==> src/rtl/spi_pkg.sv <==
// Shared types and constants for the multi-slave SPI master slot.
package spi_pkg;

  // Transfer sequencer states: idle, first half-bit, second half-bit.
  typedef enum logic [1:0] {
    ST_IDLE = 2'd0,
    ST_P0   = 2'd1,
    ST_P1   = 2'd2
  } spi_state_t;

  // Register word addresses (only addr[1:0] is decoded).
  localparam logic [1:0]  ADDR_SS    = 2'd1;
  localparam logic [1:0]  ADDR_DATA  = 2'd2;
  localparam logic [1:0]  ADDR_CTRL  = 2'd3;

  // Half-period divisor loaded at reset.
  localparam logic [15:0] DVSR_RESET = 16'd199;

  // Serial clock level for a given state: cpol when idle, otherwise
  // the phase-adjusted level that flips between the two half-bits.
  function automatic logic sclk_level(input spi_state_t st,
                                      input logic       cpol,
                                      input logic       cpha);
    logic lvl;
    case (st)
      ST_P0:   lvl = cpol ^ cpha;
      ST_P1:   lvl = cpol ^ cpha ^ 1'b1;
      default: lvl = cpol;
    endcase
    return lvl;
  endfunction

endpackage

==> src/rtl/spi_shift_engine.sv <==
// Serial engine: sequencer, half-period and bit counters, shifter,
// receive buffer and the ready/done status flags.
module spi_shift_engine
  import spi_pkg::*;
#(
  parameter int W = 8
) (
  input  logic         clk,
  input  logic         reset,
  input  logic         start,
  input  logic [W-1:0] tx_data,
  input  logic [15:0]  dvsr,
  input  logic         cpol,
  input  logic         cpha,
  input  logic         lsb_first,
  input  logic         miso,
  output logic         sclk,
  output logic         mosi,
  output logic         ready,
  output logic         done,
  output logic [W-1:0] rx_data
);

  spi_state_t   state_r;
  logic [15:0]  half_cnt_r;
  logic [4:0]   bit_cnt_r;
  logic [W-1:0] shift_r;
  logic         miso_bit_r;
  logic         ready_r;
  logic         done_r;
  logic [W-1:0] rx_data_r;

  logic         half_end_s;
  logic         last_bit_s;
  logic [W-1:0] shift_next_s;

  // Half-bit end, last-bit detect and the shifter's next value; the bit
  // sampled at the end of P0 enters on the side opposite the output bit.
  always_comb begin
    half_end_s = (half_cnt_r == dvsr);
    last_bit_s = (bit_cnt_r == 5'(W - 1));
    if (lsb_first) begin
      shift_next_s = {miso_bit_r, shift_r[W-1:1]};
    end else begin
      shift_next_s = {shift_r[W-2:0], miso_bit_r};
    end
  end

  // Pin levels decoded from registered state; mosi is held low while idle.
  always_comb begin
    sclk = sclk_level(state_r, cpol, cpha);
    if (state_r == ST_IDLE) begin
      mosi = 1'b0;
    end else if (lsb_first) begin
      mosi = shift_r[0];
    end else begin
      mosi = shift_r[W-1];
    end
  end

  // Transfer sequencer with its counters, shifter and status registers.
  always_ff @(posedge clk or posedge reset) begin
    if (reset) begin
      state_r    <= ST_IDLE;
      half_cnt_r <= 16'd0;
      bit_cnt_r  <= 5'd0;
      shift_r    <= '0;
      miso_bit_r <= 1'b0;
      ready_r    <= 1'b1;
      done_r     <= 1'b0;
      rx_data_r  <= '0;
    end else begin
      case (state_r)
        ST_IDLE: begin
          if (start) begin
            state_r    <= ST_P0;
            half_cnt_r <= 16'd0;
            bit_cnt_r  <= 5'd0;
            shift_r    <= tx_data;
            ready_r    <= 1'b0;
            done_r     <= 1'b0;
          end
        end
        ST_P0: begin
          if (half_end_s) begin
            half_cnt_r <= 16'd0;
            miso_bit_r <= miso;
            state_r    <= ST_P1;
          end else begin
            half_cnt_r <= half_cnt_r + 16'd1;
          end
        end
        ST_P1: begin
          if (half_end_s) begin
            half_cnt_r <= 16'd0;
            shift_r    <= shift_next_s;
            if (last_bit_s) begin
              state_r   <= ST_IDLE;
              rx_data_r <= shift_next_s;
              ready_r   <= 1'b1;
              done_r    <= 1'b1;
            end else begin
              bit_cnt_r <= bit_cnt_r + 5'd1;
              state_r   <= ST_P0;
            end
          end else begin
            half_cnt_r <= half_cnt_r + 16'd1;
          end
        end
        default: begin
          state_r <= ST_IDLE;
        end
      endcase
    end
  end

  assign ready   = ready_r;
  assign done    = done_r;
  assign rx_data = rx_data_r;

endmodule

==> src/rtl/spi_multi_core.sv <==
// SPI master slot: register decode, configuration registers and slave
// selects around a single shift engine.
module spi_multi_core
  import spi_pkg::*;
#(
  parameter int W = 8,
  parameter int S = 1
) (
  input  logic         clk,
  input  logic         reset,
  input  logic         cs,
  input  logic         read,
  input  logic         write,
  input  logic [4:0]   addr,
  input  logic [31:0]  wr_data,
  output logic [31:0]  rd_data,
  output logic         spi_sclk,
  output logic         spi_mosi,
  input  logic         spi_miso,
  output logic [S-1:0] spi_ss_n
);

  logic [S-1:0] ss_n_r;
  logic [15:0]  dvsr_r;
  logic         cpol_r;
  logic         cpha_r;
  logic         lsb_first_r;

  logic         ready_s;
  logic         done_s;
  logic [W-1:0] rx_data_s;
  logic         ss_wr_s;
  logic         data_wr_s;
  logic         ctrl_wr_s;
  logic         unused_s;

  // Reads have no side effects, so the read strobe and upper address bits
  // are intentionally left undecoded.
  assign unused_s = ^{read, addr[4:2], wr_data};

  // Write decode; DATA and CTRL are locked out while a frame is in flight
  // so configuration cannot change underneath the engine.
  always_comb begin
    ss_wr_s   = cs & write & (addr[1:0] == ADDR_SS);
    data_wr_s = cs & write & (addr[1:0] == ADDR_DATA) & ready_s;
    ctrl_wr_s = cs & write & (addr[1:0] == ADDR_CTRL) & ready_s;
  end

  // Slave-select and configuration registers.
  always_ff @(posedge clk or posedge reset) begin
    if (reset) begin
      ss_n_r      <= '1;
      dvsr_r      <= DVSR_RESET;
      cpol_r      <= 1'b0;
      cpha_r      <= 1'b0;
      lsb_first_r <= 1'b0;
    end else begin
      if (ss_wr_s) begin
        ss_n_r <= wr_data[S-1:0];
      end
      if (ctrl_wr_s) begin
        dvsr_r      <= wr_data[15:0];
        cpol_r      <= wr_data[16];
        cpha_r      <= wr_data[17];
        lsb_first_r <= wr_data[18];
      end
    end
  end

  // Status word; for W above 30 the flags overlay the top data bits.
  always_comb begin
    rd_data          = 32'd0;
    rd_data[W-1:0]   = rx_data_s;
    rd_data[30]      = done_s;
    rd_data[31]      = ready_s;
  end

  spi_shift_engine #(
    .W (W)
  ) u_engine (
    .clk       (clk),
    .reset     (reset),
    .start     (data_wr_s),
    .tx_data   (wr_data[W-1:0]),
    .dvsr      (dvsr_r),
    .cpol      (cpol_r),
    .cpha      (cpha_r),
    .lsb_first (lsb_first_r),
    .miso      (spi_miso),
    .sclk      (spi_sclk),
    .mosi      (spi_mosi),
    .ready     (ready_s),
    .done      (done_s),
    .rx_data   (rx_data_s)
  );

  assign spi_ss_n = ss_n_r;

endmodule

==> config.mk <==
export PLATFORM = ihp-sg13g2
export DESIGN_NAME = spi_multi_core
export DESIGN_NICKNAME = d
export VERILOG_FILES = /design/src/rtl/spi_pkg.sv /design/src/rtl/spi_shift_engine.sv /design/src/rtl/spi_multi_core.sv
export SDC_FILE = /design/constraint.sdc
export NUM_CORES = 1
export LEC_CHECK = 0
export BUFFER_PORTS_ARGS = -buffer_cell sg13g2_buf_2
export CORE_ASPECT_RATIO = 1.4
export CORE_MARGIN = 18
export CORE_UTILIZATION = 51
export CTS_BUF_LIST = sg13g2_buf_4
export DETAILED_ROUTE_END_ITERATION = 6
export PLACE_DENSITY = 0.91
export SYNTH_ARGS = -nofsm -noshare
export SYNTH_HDL_FRONTEND = slang
export SYNTH_SLANG_ARGS = --single-unit
==> constraint.sdc <==
create_clock -name clk -period 1.77 [get_ports clk]
set_clock_uncertainty 0.15 [all_clocks]
set_input_delay 0.354 -clock clk [delete_from_list [all_inputs] [get_ports clk]]
set_output_delay 0.354 -clock clk [all_outputs]
set_load 0.005 [all_outputs]
==> results of run 1 <==
worst max-delay path: stages (launching register included):
cell      delay [ps]
dfrbpq_1         250
xor2_1           160
nor4_2           210
and4_1           280
buf_1            160
nand4_1          150
a221oi_1         170
power groups by stage:
stage	clock network (uW)	registers [uW]	logic, uW
finish	669	2210	462
global route	748	2220	513
CTS	688	2200	450
detailed placement	0	2220	445
global placement	0	2210	422
floorplan	0	2180	338
what timing repair did:
action,in CTS,in global routing
gates resized for setup,0,1
endpoints found under the setup margin,0,14
hold buffers,0,0
state kept, by name, indices dropped and copies added, names as in the netlist:
name	count
u_engine.bit_cnt_r	5
cpol_r	1
cpha_r	1
u_engine.state_r	2
spi_ss_n	1
u_engine.shift_r	8
u_engine.miso_bit_r	1
u_engine.half_cnt_r	16
u_engine.rx_data	8
u_engine.ready	1
dvsr_r	16
u_engine.done	1
lsb_first_r	1
layer usage:
layer / track usage [%] / part of all wire, % / up-vias
Metal1: - / - / 1371
Metal2: 22.5 / 56 / 1250
Metal3: 9.84 / 37 / 110
Metal4: 0.473 / 7.1 / 0
Metal5: 0 / 0 / -
area by class of cell:
class                      instances  area share (%)
inverter                          18            1.48
sequential                        62            45.0
multi-input combinational        225            38.1
timing repair buffer              73            9.32
clock buffer                      17            3.65
tie                               22            2.36
clock inverter                     2           0.161
cells in the final DEF, fill, tap and decap left out, types with 6 or more instances in the layout:
cell type | netlist | routed
dfrbpq_1 | 62 | 62
buf_4 | 4 | 18
or3_1 | 8 | 8
tielo | 1 | 22
mux2_1 | 23 | 23
o21ai_1 | 24 | 24
a21oi_1 | 16 | 16
xnor2_1 | 8 | 8
xor2_1 | 12 | 12
nand2b_1 | 6 | 6
buf_2 | 5 | 42
nand3_1 | 8 | 8
nand2_1 | 24 | 24
nor4_1 | 11 | 10
inv_1 | 18 | 19
a221oi_1 | 12 | 12
a21o_1 | 10 | 10
nor2_1 | 21 | 21
buf_1 | 28 | 29
nand4_1 | 10 | 10
through the flow:
step	hold slack [ps]	worst slack, ps	instance area (um^2)
floorplan	119	347	6210
detailed placement	139	79.3	6490
global placement	134	97.8	6490
CTS	63.6	59.9	6740
global route	58.0	17.5	6760
finish	86.7	111	6760
kinds of logic after synthesis:
| family | after synthesis | synth area share [%] |
|---|---|---|
| and+or+nand+nor | 116 | 18.4 |
| AOI/OAI and AO/OA | 65 | 11.6 |
| xor gates and xnor gates | 20 | 4.79 |
| muxes | 24 | 7.52 |
| other | 1 | 0.120 |
| buffers and inverters | 57 | 7.46 |
| DFF | 62 | 50.2 |
path summary, 6_finish.rpt:
check	endpoint	cells past startpoint	startpoint	slack (ps)
setup / recovery	u_engine.bit_cnt_r[2]	6	u_engine.half_cnt_r[4]	110
hold reg to reg	u_engine.done	2	u_engine.done	150
setup reg to reg	u_engine.bit_cnt_r[2]	6	u_engine.half_cnt_r[4]	110
hold / removal	dvsr_r[1]	2	wr_data[1]	90
max in group asynchronous	dvsr_r[15]	4	reset	850
min in group asynchronous	u_engine.bit_cnt_r[0]	2	reset	170
==> results_dict.tcl, run 1 <==
set metrics [dict create \
    cts_setup_buffers 0 \
    postSynthCellCount 345 \
    antenna_left 0 \
    worst-path-max-fanout 7 \
    power_frac_comb_pct 13.9 \
    portBuffers 38 \
    die_area_mm2 0.0211 \
    violations "max-fanout violations" \
    finalSetupViolCount 0 \
    die-height_um 165 \
    gp_congestion 0.520 \
    overflow 0 \
    syn_area_mm2 0.00606 \
    drt-total-wl_mm 11.2 \
    hpwl_mm 9.05 \
    drv_fanout 1 \
    cts_tree "done" \
    ys_types 35 \
    grt_max_degree 17 \
    rsz0062_at_grt "false" \
    yosys.area.top_type_share_pct 50.2 \
    grtUsageTotal_pct 7.81 \
    nets 462 \
    hold_viol_final 0 \
    power.switching_uw 682 \
    slew_violations 0 \
    yosys_warnings 1 \
    coreArea_mm2 0.0114 \
    outcome "finished, violations left" \
    nWellTaps 0 \
    first_iter_violations 256 \
    clk_latency_ps 280 \
    grt_pass1_wl_mm 17.9 \
    fin_tns_setup_ps 0 \
    dr.pass1.iters 4 \
    synth_top_flop_cell "dfrbpq_1" \
    netlist_top_cells_area "dfrbpq_1, mux2_1, o21ai_1" \
    fmax_mhz 603 \
    relSlewSlack_pct 88.9 \
    clk_pin_slew_ps 40 \
    clock_sink_count 62 \
    ios 78 \
    worstMarginPinSlew_ps 279 \
    period_needed_ps 1660 \
    cts_max_path_buffers 2 \
    p_per_area_mw_per_mm2 494 \
    routedWlPerCell_um 26.8 \
    leakage_uw 0.328 \
    syn_avg_cell_area_um2 17.6 \
    multi_input_area_mm2 0.00257 \
    wl_metal3_mm 4.19 \
    clkPwrFrac_pct 20.1 \
    ys_seq_elements 62 \
    power_frac_seq_pct 66.1 \
    root_buffer "buf_4" \
    wl_metal2_mm 6.26 \
    avgViaCountPerCell 6.52 \
    ff_latch_area_mm2 0.00304 \
    drive_gt1_share_pct 17.2 \
    fillers 600 \
    cts-buffers-inserted 17 \
    area_growth_pct 11.5 \
    placementRows 33 \
    worstPathArrival_ps 1650 \
    start_util_pct 53.0 \
    antenna_cells 0 \
    cts_htree_levels 4 \
    ir_worst_vdd_uv 3580 \
    ys_seq_area_share_pct 50.2 \
    fin_crit_sh_pct 93.7 \
    power.total_uw 3340 \
    vias 2731 \
    intPower_uw 2650 \
    dieWidth_um 128 \
    synth_top_cell_by_area "dfrbpq_1" \
    final_util_pct 59.1 \
    min_path_type "in -> reg" \
    dr_wl_metal4_um 797 \
    stdcell_count 419 \
    antenna_found_initial 0 \
    cp-start-kind "flip-flop" \
    dp.cells 400 \
    post-route-drc-count 0 \
    ys_top_cells_by_count "dfrbpq_1, buf_1, nand2_1, o21ai_1, mux2_1" \
    synth_most_common_cell "dfrbpq_1" \
    crit_required_ps 1760 \
    path_class "reg -> reg" \
    endpoint_kind "flip-flop" \
    grt_pass1_vias 2763 \
    switching_share_pct 20.4 \
    cap_violations 0 \
]
No activity file was read; power rests on OpenSTA's default activity.
==> inputs of run 2 (changes only) <==
Settings changed: CORE_UTILIZATION 51 to 45, GPL_TIMING_DRIVEN from default to 0, PLACE_DENSITY 0.91 to 0.83.
==> results_dict.tcl, run 2 (synthesized netlist as in run 1, its figures left out) <==
set metrics [dict create \
    worstMarginPinSlew_ps 357 \
    clk_pin_slew_ps 40 \
    worstPathArrival_ps 1680 \
    final_common_cell "dfrbpq_1" \
    fin_crit_sh_pct 95.5 \
    portBuffers 38 \
    dieWidth_um 134 \
    vias 2827 \
    period_needed_ps 1690 \
    relSlewSlack_pct 85.7 \
    crit_required_ps 1760 \
    root_buffer "buf_4" \
    fillers 746 \
    cap_violations 0 \
    grt_pass1_wl_mm 19.0 \
    coreArea_mm2 0.0133 \
    clk_latency_ps 290 \
    preCtsSetupSlack_ps -202 \
    setup_slack_ps 79.6 \
    overflow 0 \
    outcome "finished, violations left" \
    start_util_pct 45.7 \
    violations "max-fanout violations" \
    cpPeakStageDelay_ps 230 \
    placementRows 36 \
    most-common-layout-cells "dfrbpq_1, buf_1, buf_2" \
    clock_sink_count 62 \
    cts_tree "done" \
    die-height_um 173 \
    crit_buf_inv 4 \
    ios 78 \
    routedWlPerCell_um 25.9 \
    fin_tns_setup_ps 0 \
    reg.largest.list "dvsr_r (16), u_engine.half_cnt_r (16)" \
    min_path_type "in -> reg" \
    worst-path-max-fanout 8 \
    rsz0062_at_grt "false" \
    first_iter_violations 180 \
    grt_max_degree 17 \
    finalSetupViolCount 0 \
    cp-start-kind "flip-flop" \
    slowest_stage "and4_1" \
    path_class "reg -> reg" \
    cts_hold_buf 0 \
    area_growth_pct 17.4 \
    hold_viol_final 0 \
    drt-total-wl_mm 11.8 \
    endpoint_kind "flip-flop" \
    antenna_cells 0 \
    cts_htree_levels 4 \
    fmax_mhz 592 \
    antenna_found_initial 0 \
    antenna_left 0 \
    p_per_area_mw_per_mm2 474 \
    grt_pass1_vias 2932 \
    dr.pass1.iters 4 \
    nets 498 \
    post-route-drc-count 0 \
    ir_worst_vdd_uv 2510 \
    nWellTaps 0 \
    leakage_uw 0.419 \
    hpwl_mm 9.25 \
    grtUsageTotal_pct 7.33 \
    slew_violations 0 \
    gp_congestion 0.508 \
    die_area_mm2 0.0232 \
    cts-buffers-inserted 17 \
    cp_top_family "simple AND/OR/NAND/NOR gates" \
    drv_fanout 1 \
    cts_max_path_buffers 2 \
    path_cells "xor2_1, nor4_2, and4_1, buf_8, buf_4, buf_8, buf_4, nand3_1, a221oi_1" \
    drive_gt1_share_pct 20.0 \
    avgViaCountPerCell 6.21 \
]
==> run 2: changes by cell type in the layout (fill, tap and decap cells not counted) <==
cell / before / now
buf_4: 18 / 24
buf_1: 29 / 53
nand2_2: 1 / 2
dfrbpq_1: 62 / 57
buf_2: 42 / 47
dfrbpq_2: 0 / 5
buf_8: 1 / 2
nand2_1: 24 / 23
nor4_1: 10 / 9
nor4_2: 4 / 5
==> run 2: timing repair <==
item	CTS	global route
setup buffers	2	6
setup endpoints to repair	31	19
gates resized for setup	8	8
pin swaps	4	6
==> run 2: path summary, 6_finish.rpt <==
path / startpoint / end / slack [ps] / cells past startpoint
worst max-delay path: u_engine.half_cnt_r[14] / u_engine.bit_cnt_r[1] / 80 / 9
worst max register to register: u_engine.half_cnt_r[14] / u_engine.bit_cnt_r[1] / 80 / 9
min in group asynchronous: reset / u_engine.half_cnt_r[13] / 400 / 4
max in group asynchronous: reset / u_engine.rx_data[2] / 450 / 6
worst min register to register: dvsr_r[7] / dvsr_r[7] / 150 / 2
worst min-delay path: wr_data[7] / dvsr_r[7] / 70 / 2
==> run 2: final cells by class <==
type	count	area (um^2)	share of cell area, %
Buffer	39	354	4.98
Clock buffer	17	247	3.47
Clock inverter	2	10.9	0.153
Inverter	18	99.8	1.40
Multi-Input combinational cell	225	2590	36.4
Sequential cell	62	3050	42.9
Tie cell	22	160	2.25
Timing Repair Buffer	70	606	8.52
==> run 2: routing by layer <==
| layer | up-vias | global-route usage [%] | wire length [um] |
|---|---|---|---|
| Metal2 | 1300 | 19.3 | 6430 |
| Metal3 | 86 | 10.6 | 4890 |
| Metal5 | - | 0 | 0 |
| Metal1 | 1441 | - | - |
| Metal4 | 0 | 0.413 | 480 |
==> run 2: report_power, final <==
group	switching, uW	total, uW	internal (uW)
Clock	325	677	351
Combinational	248	490	242
Sequential	118	2200	2080
Total	690	3370	2680
==> run 2: stage by stage <==
step | instances | cell area, um^2 | util, % | power, uW | hold WS [ps]
floorplan | 366 | 6210 | - | 2520 | 119
global placement | 404 | 6560 | 49.4 | 2650 | 130
detailed placement | 428 | 6730 | 50.8 | 2680 | 137
CTS | 449 | 7030 | 53.0 | 3360 | 65.3
global route | 455 | 7110 | 53.6 | 3510 | 53.4
finish | 455 | 7110 | 53.6 | 3370 | 73.5
